--- config.mk ---
export PLATFORM = asap7
export DESIGN_NAME = leve1_div_seq_flat
export DESIGN_NICKNAME = d
export VERILOG_FILES = /design/src/rtl/leve1_div_seq_if.sv /design/src/rtl/leve1_div_seq.sv /design/src/flat_wrapper.sv
export SDC_FILE = /design/constraint.sdc
export NUM_CORES = 2
export LEC_CHECK = 0
export CORE_MARGIN = 1
export CORE_UTILIZATION = 35
export CORNER = BC
export DETAILED_ROUTE_END_ITERATION = 16
export DONT_BUFFER_PORTS = 1
export GPL_TIMING_DRIVEN = 0
export SKIP_LAST_GASP = 1
export SYNTH_ARGS = -nofsm -noshare
export SYNTH_HDL_FRONTEND = slang
export SYNTH_SLANG_ARGS = --single-unit
--- constraint.sdc ---
# times in ps, capacitances in fF
create_clock -name CLK -period 430 [get_ports CLK]
set_input_delay 43 -clock CLK [delete_from_list [all_inputs] [get_ports CLK]]
set_output_delay 43 -clock CLK [all_outputs]
set_load 5 [all_outputs]
--- src/rtl/leve1_div_seq_if.sv ---
// Request/response bundle between the EX/WB pipeline (master) and the
// leve1_div_seq iterative divider (slave).
`ifndef XLEN
`define XLEN 64
`endif

// Handshake: a request transfers on a CLK edge where REQ_VALID & REQ_READY are
// both high; a response transfers on an edge where RSP_VALID & RSP_READY are
// both high. A response stays valid and unchanged until it transfers, and KILL
// discards whatever is in flight without producing a response.
interface leve1_div_seq_if #(parameter int W = `XLEN);
   logic         REQ_VALID;
   logic         REQ_READY;
   logic [1:0]   REQ_OP;
   logic         REQ_WORD;
   logic [W-1:0] REQ_RS1;
   logic [W-1:0] REQ_RS2;
   logic         KILL;
   logic         BUSY;
   logic         RSP_VALID;
   logic         RSP_READY;
   logic [W-1:0] RSP_DATA;
   logic [2:0]   DBG_STATE;

   modport master (
      output REQ_VALID, REQ_OP, REQ_WORD, REQ_RS1, REQ_RS2, KILL, RSP_READY,
      input  REQ_READY, BUSY, RSP_VALID, RSP_DATA, DBG_STATE
   );

   modport slave (
      input  REQ_VALID, REQ_OP, REQ_WORD, REQ_RS1, REQ_RS2, KILL, RSP_READY,
      output REQ_READY, BUSY, RSP_VALID, RSP_DATA, DBG_STATE
   );
endinterface

--- src/rtl/leve1_div_seq.sv ---
// Iterative restoring divider for DIV/DIVU/REM/REMU and their *W forms.
// Define LEVE_DIV_ZERO_BYPASS_EN to route divide-by-zero/overflow PREP -> FIX.
`ifndef XLEN
`define XLEN 64
`endif

module leve1_div_seq #(
   parameter int W = `XLEN
) (
   input logic              CLK,
   input logic              RST,
   leve1_div_seq_if.slave   bus
);

   localparam int CW = $clog2(W + 1);

   typedef enum logic [2:0] {
      IDLE = 3'd0,
      PREP = 3'd1,
      CALC = 3'd2,
      FIX  = 3'd3,
      DONE = 3'd4
   } state_t;

   state_t         state;
   logic [1:0]     op;
   logic           word;
   logic [W-1:0]   rs1;
   logic [W-1:0]   rs2;
   logic [W-1:0]   dividend;
   logic [W-1:0]   d_mag;
   logic [W-1:0]   q;
   logic [W-1:0]   r;
   logic           neg_q;
   logic           neg_r;
   logic           div_zero;
   logic           ovf;
   logic [CW-1:0]  cnt;
   logic           rsp_valid;
   logic [W-1:0]   rsp_data;

   // Operand conditioning, only meaningful while in PREP.
   logic           is_signed;
   logic [W-1:0]   a_ext;
   logic [W-1:0]   b_ext;
   logic [W-1:0]   min_neg;
   logic           a_neg;
   logic           b_neg;
   logic [W-1:0]   a_mag;
   logic [W-1:0]   b_mag;
   logic           zero_c;
   logic           ovf_c;

   always_comb begin
      is_signed = ~op[0];
      a_ext     = rs1;
      b_ext     = rs2;
      min_neg   = {1'b1, {(W-1){1'b0}}};
      if (word) begin
         a_ext   = is_signed ? {{(W-32){rs1[31]}}, rs1[31:0]} : {{(W-32){1'b0}}, rs1[31:0]};
         b_ext   = is_signed ? {{(W-32){rs2[31]}}, rs2[31:0]} : {{(W-32){1'b0}}, rs2[31:0]};
         min_neg = {{(W-31){1'b1}}, {31{1'b0}}};
      end
      a_neg  = is_signed & a_ext[W-1];
      b_neg  = is_signed & b_ext[W-1];
      a_mag  = a_neg ? (~a_ext + 1'b1) : a_ext;
      b_mag  = b_neg ? (~b_ext + 1'b1) : b_ext;
      zero_c = (b_ext == '0);
      ovf_c  = is_signed & (a_ext == min_neg) & (b_ext == '1);
   end

   // One restoring step: shift the next dividend bit into the partial remainder.
   logic [W:0]     rem_shift;
   logic [W:0]     diff;
   logic           fits;

   always_comb begin
      rem_shift = {r, q[W-1]};
      diff      = rem_shift - {1'b0, d_mag};
      fits      = ~diff[W];
   end

   // Sign fix-up, special-case override and word extension of the result.
   logic [W-1:0]   q_s;
   logic [W-1:0]   r_s;
   logic [W-1:0]   sel;
   logic [W-1:0]   result;

   always_comb begin
      q_s = neg_q ? (~q + 1'b1) : q;
      r_s = neg_r ? (~r + 1'b1) : r;
      sel = op[1] ? r_s : q_s;
      if (div_zero) begin
         sel = op[1] ? dividend : '1;
      end else if (ovf) begin
         sel = op[1] ? '0 : dividend;
      end
      result = word ? {{(W-32){sel[31]}}, sel[31:0]} : sel;
   end

   always_ff @(posedge CLK) begin
      if (RST) begin
         state     <= IDLE;
         op        <= 2'b00;
         word      <= 1'b0;
         rs1       <= '0;
         rs2       <= '0;
         dividend  <= '0;
         d_mag     <= '0;
         q         <= '0;
         r         <= '0;
         neg_q     <= 1'b0;
         neg_r     <= 1'b0;
         div_zero  <= 1'b0;
         ovf       <= 1'b0;
         cnt       <= '0;
         rsp_valid <= 1'b0;
         rsp_data  <= '0;
      end else if (state != IDLE && bus.KILL) begin
         state     <= IDLE;
         cnt       <= '0;
         rsp_valid <= 1'b0;
      end else begin
         case (state)
            IDLE: begin
               if (bus.REQ_VALID && !bus.KILL) begin
                  op    <= bus.REQ_OP;
                  word  <= bus.REQ_WORD;
                  rs1   <= bus.REQ_RS1;
                  rs2   <= bus.REQ_RS2;
                  state <= PREP;
               end
            end
            PREP: begin
               dividend <= a_ext;
               d_mag    <= b_mag;
               // Word operands sit in the top half so the low half ends up holding the quotient.
               q        <= word ? (a_mag << 32) : a_mag;
               r        <= '0;
               neg_q    <= a_neg ^ b_neg;
               neg_r    <= a_neg;
               div_zero <= zero_c;
               ovf      <= ovf_c;
               cnt      <= word ? CW'(32) : CW'(W);
               state    <= CALC;
`ifdef LEVE_DIV_ZERO_BYPASS_EN
               if (zero_c || ovf_c) begin
                  cnt   <= '0;
                  state <= FIX;
               end
`endif
            end
            CALC: begin
               r   <= fits ? diff[W-1:0] : rem_shift[W-1:0];
               q   <= {q[W-2:0], fits};
               cnt <= cnt - 1'b1;
               if (cnt == CW'(1)) begin
                  state <= FIX;
               end
            end
            FIX: begin
               rsp_data  <= result;
               rsp_valid <= 1'b1;
               state     <= DONE;
            end
            DONE: begin
               if (bus.RSP_READY) begin
                  rsp_valid <= 1'b0;
                  state     <= IDLE;
               end
            end
            default: begin
               rsp_valid <= 1'b0;
               state     <= IDLE;
            end
         endcase
      end
   end

   assign bus.REQ_READY = (state == IDLE) & ~bus.KILL & ~RST;
   assign bus.BUSY      = (state != IDLE);
   assign bus.RSP_VALID = rsp_valid;
   assign bus.RSP_DATA  = rsp_data;
   assign bus.DBG_STATE = state;

   a_valid_only_in_done: assert property (@(posedge CLK) disable iff (RST)
      rsp_valid |-> (state == DONE));

   a_hold_in_done: assert property (@(posedge CLK) disable iff (RST)
      (state == DONE && !bus.RSP_READY && !bus.KILL) |=> (rsp_valid && $stable(rsp_data)));

   a_calc_counter_live: assert property (@(posedge CLK) disable iff (RST)
      (state == CALC) |-> (cnt != '0));

endmodule
--- src/flat_wrapper.sv ---
// flat-port wrapper written by rule: the top's interface ports become plain ports
module leve1_div_seq_flat 
#(
   parameter int W = `XLEN
)
  (CLK, RST, bus_REQ_VALID, bus_REQ_OP, bus_REQ_WORD, bus_REQ_RS1, bus_REQ_RS2, bus_KILL, bus_RSP_READY, bus_REQ_READY, bus_BUSY, bus_RSP_VALID, bus_RSP_DATA, bus_DBG_STATE);
  leve1_div_seq_if #(.W(W)) bus_i ();
  input logic CLK;
  input logic RST;
  input wire logic [$bits(bus_i.REQ_VALID)-1:0] bus_REQ_VALID;
  input wire logic [$bits(bus_i.REQ_OP)-1:0] bus_REQ_OP;
  input wire logic [$bits(bus_i.REQ_WORD)-1:0] bus_REQ_WORD;
  input wire logic [$bits(bus_i.REQ_RS1)-1:0] bus_REQ_RS1;
  input wire logic [$bits(bus_i.REQ_RS2)-1:0] bus_REQ_RS2;
  input wire logic [$bits(bus_i.KILL)-1:0] bus_KILL;
  input wire logic [$bits(bus_i.RSP_READY)-1:0] bus_RSP_READY;
  output wire logic [$bits(bus_i.REQ_READY)-1:0] bus_REQ_READY;
  output wire logic [$bits(bus_i.BUSY)-1:0] bus_BUSY;
  output wire logic [$bits(bus_i.RSP_VALID)-1:0] bus_RSP_VALID;
  output wire logic [$bits(bus_i.RSP_DATA)-1:0] bus_RSP_DATA;
  output wire logic [$bits(bus_i.DBG_STATE)-1:0] bus_DBG_STATE;
  assign bus_i.REQ_VALID = bus_REQ_VALID;
  assign bus_i.REQ_OP = bus_REQ_OP;
  assign bus_i.REQ_WORD = bus_REQ_WORD;
  assign bus_i.REQ_RS1 = bus_REQ_RS1;
  assign bus_i.REQ_RS2 = bus_REQ_RS2;
  assign bus_i.KILL = bus_KILL;
  assign bus_i.RSP_READY = bus_RSP_READY;
  assign bus_REQ_READY = bus_i.REQ_READY;
  assign bus_BUSY = bus_i.BUSY;
  assign bus_RSP_VALID = bus_i.RSP_VALID;
  assign bus_RSP_DATA = bus_i.RSP_DATA;
  assign bus_DBG_STATE = bus_i.DBG_STATE;
  leve1_div_seq #(.W(W)) u_core (.CLK(CLK), .RST(RST), .bus(bus_i));
endmodule
==> metrics.txt <==
status completed; CP Launch Type flop; Top Layer Used M6; crit path DAT 484 ps; Setup CP Type reg2reg; Die Outline Area 1590 sq um; Reg2Reg Setup Slack 18 ps; CP Max Fanout 10; post-synthesis adder-cell area fraction 0.826%; Simple-Gate Fraction of Synth Area 21.4%; sequential cell area fraction in the yosys report 27.1%; clock transition at the registers of the reported paths 17 ps; routability cong. 0.685; post-CTS setup repair buffer count 0; largest net degree at the start of global routing 26; first-pass GRT wire length 24500 um; Power per Cell Area 10000 nW/um^2; filler-free cell count of the finished design 4841; TritonCTS clock tree built; Syn Std Cell Area 501 sq um; I/O pin count 206; min-delay src bus_REQ_RS2[49]; Vias/cell 8.97; Via Count 43418; crit-path leading delay family compound AO/OA/AOI/OAI gates; Critical R2R Launch u_core.r[7]; nets 4611; post-synth top area share 27.1%; wire length on M4 2330 um; worst path required time 501 ps; XOR/XNOR Fraction of Synth Area 10.8%; Clock Skew 9.90 ps; post-DP HPWL 14500 um; max-slew violations 0; Mapped Nets 4183; drt first pass iters 5; Tcrit/Tclk final 95.9%; ys flop type DFFHQNx1; drt total wl 17900 um; Seq cells post-synth 466; CP max stage cell DFFHQNx1; Final min period 412 ps; die width 39.8 um; Crit path largest cell delay 50 ps; number of I/O port buffers 0; final setup vio count 0; die height 39.8 um; Max Clk Rate 2420 MHz; Final Hold Fails 0; worst vdd ir 4510 uV; Clock Latency Late Sink 79 ps; Placed Instances 4394; RSZ-0062 raised after global routing no; n_diodes 0; Unique masters post-synth 50; post-synthesis async set-or-reset flop share 0%; Hold Path Sink u_core.rs2[49]; grt ovf 0; Area after DPL 511 sq um; Core Region 1420 sq um; worst flop-to-flop path endpoint u_core.r[16]; Crit. End Element flop; Root Driver BUFx8; most frequent cells in the layout 715 x BUFx2, 474 x AO21x1, 466 x DFFHQNx1; Antenna Nets Post-Route 0; R2R depth 12; Slew HR 71.8%; Layout Area Growth over Synthesis 10.2%; largest family of logic cells by synthesized area compound AO/OA/AOI/OAI gates; post-synthesis compound-gate area fraction 32.7%; max-cap violations 0; deepest clock path buffer count 3; leading post-synthesis cells by cell area DFFHQNx1 27%, OA211x2 9.5%, AO21x1 8.3%, XNOR2x2 7.0%, NAND2x1 5.3%; most common cell after layout, fill and taps aside BUFx2; final instance area 553 sq um; Rows 139; wire length per cell 3.70 um; hold path cells 4; Synth warnings 1; Initial Util 35.3%; critical-path cell list INVx1, OA211x2, OR4x1, OAI21x1, OR3x1, AO21x1, AOI211x1, OR3x2, BUFx2, BUFx2, AO21x1, AO32x1; H-tree Lvls 1; Worst Path Buf+Inv 3; Least-Margin Pin Slew 90.3 ps; Sink Count 466; Iteration-0 DRC Markers 1235; Avg Cell Area, Syn 0.124 sq um; M3 Routed Length 8200 um; M2 WL 6890 um; Num CTS Buffers 26; HP Class in2reg; largest area contributor in the netlist DFFHQNx1; share of layout cells above drive strength 1 46.7%; cell leakage power 404 nW; Gate Count Post-Synth 4046; drc violations 0; GRT Total Usage 12.9%; vias in the first global route 35998; overall power 5.54 mW
-- sequential cells by signal, summed over array words and instances (netlist names) --
register	cells
u_core.dividend	64
u_core.bus.RSP_VALID	1
u_core.cnt	7
u_core.bus.RSP_DATA	64
u_core.rs2	64
u_core.div_zero	1
u_core.q	64
u_core.ovf	1
u_core.word	1
u_core.neg_q	1
u_core.rs1	64
u_core.op	2
u_core.bus.DBG_STATE	3
u_core.r	64
u_core.neg_r	1
u_core.d_mag	64
-- layout make-up --
| class | instances | area, sq um |
|---|---|---|
| Fill cell | 6900 | 866 |
| Multi-Input combinational cell | 2987 | 329 |
| Sequential cell | 466 | 136 |
| Timing Repair Buffer | 400 | 29.2 |
| Buffer | 337 | 25.2 |
| Inverter | 256 | 11.2 |
| Tap cell | 348 | 10.1 |
| Clock buffer | 35 | 10.0 |
| Clock inverter | 12 | 1.81 |
-- per-stage QoR --
stage               utilization, %  hold slack, ps  setup TNS (ps)  setup WS, ps
finish                        38.9            6.77               0          17.5
global route                  38.9           0.881               0          7.88
CTS                           38.9           0.805           -2.83         -2.83
detailed placement            36.1            35.6            -175         -11.0
global placement              36.1            35.9            -138         -9.13
floorplan                        -            34.3               0          60.1
-- cell families after synthesis --
group                      Yosys count
buffers and inverters              593
adders and majority gates           31
DFF                                466
and+or+nand+nor                   1158
AOI/OAI and AO/OA                 1462
xor gates and xnor gates           336
-- Yosys cell counts, drive strengths merged, types with 2 or more instances --
cell type and count:
OA33 2, OR5 11, AND2 261, AO31 2, XNOR2 220, AOI221 12, OA22 21, OA222 11
AND3 169, XOR2 116, AND4 89, OAI21 81, AOI211 43, AO211 6, DFFHQN 466, MAJ 30
OR2 60, AO21 475, OA31 4, NOR2 87, INV 256, NAND3 21, OA21 153, AO221 70
AO22 16, BUF 337, NOR3 5, AO32 67, OAI22 13, NAND2 302, OA211 407, AOI21 65
AOI22 10, AO33 4, OR3 89, OR4 19, AND5 45
-- worst max-delay path by stage --
| stage | startpoint | endpoint | slack [ps] | depth (start not counted) |
|---|---|---|---|---|
| floorplan | u_core.r[0] | u_core.bus.RSP_DATA[63] | 60 | 12 |
| global placement | u_core.r[10] | u_core.r[16] | -9 | 12 |
| detailed placement | u_core.r[10] | u_core.r[30] | -11 | 12 |
| CTS | u_core.r[10] | u_core.r[16] | -3 | 12 |
| global route | u_core.r[7] | u_core.r[16] | 8 | 12 |
| finish | u_core.r[7] | u_core.r[16] | 18 | 12 |
-- layer usage --
layer | global-route usage (%) | vias to the layer above
M7 | 0 | -
M6 | 0 | 0
M5 | 2.06 | 14
M4 | 4.40 | 392
M3 | 25.3 | 3497
M2 | 31.3 | 24070
M1 | - | 15445
-- power breakdown --
part | total, mW | internal (mW) | switching [mW]
clock | 1.33 | 0.684 | 0.648
combinational | 2.26 | 1.18 | 1.08
sequential | 1.95 | 1.79 | 0.158
-- timing repair --
| item | 4_1_cts | 5_1_grt |
|---|---|---|
| hold endpoints to repair | 135 | 0 |
| endpoints found under the setup margin | 18 | 20 |
| resized for setup | 2 | 3 |
| pin swaps | 0 | 0 |
| hold buffers | 400 | 0 |
-- worst reg2reg max path, delay by kind of cell (launching register included) --
kind	cells	stage delay [ps]
simple gates	3	101
compound gates	6	163
buf+inv	3	93
flops	1	50
Power figures use the tool's default switching activity.
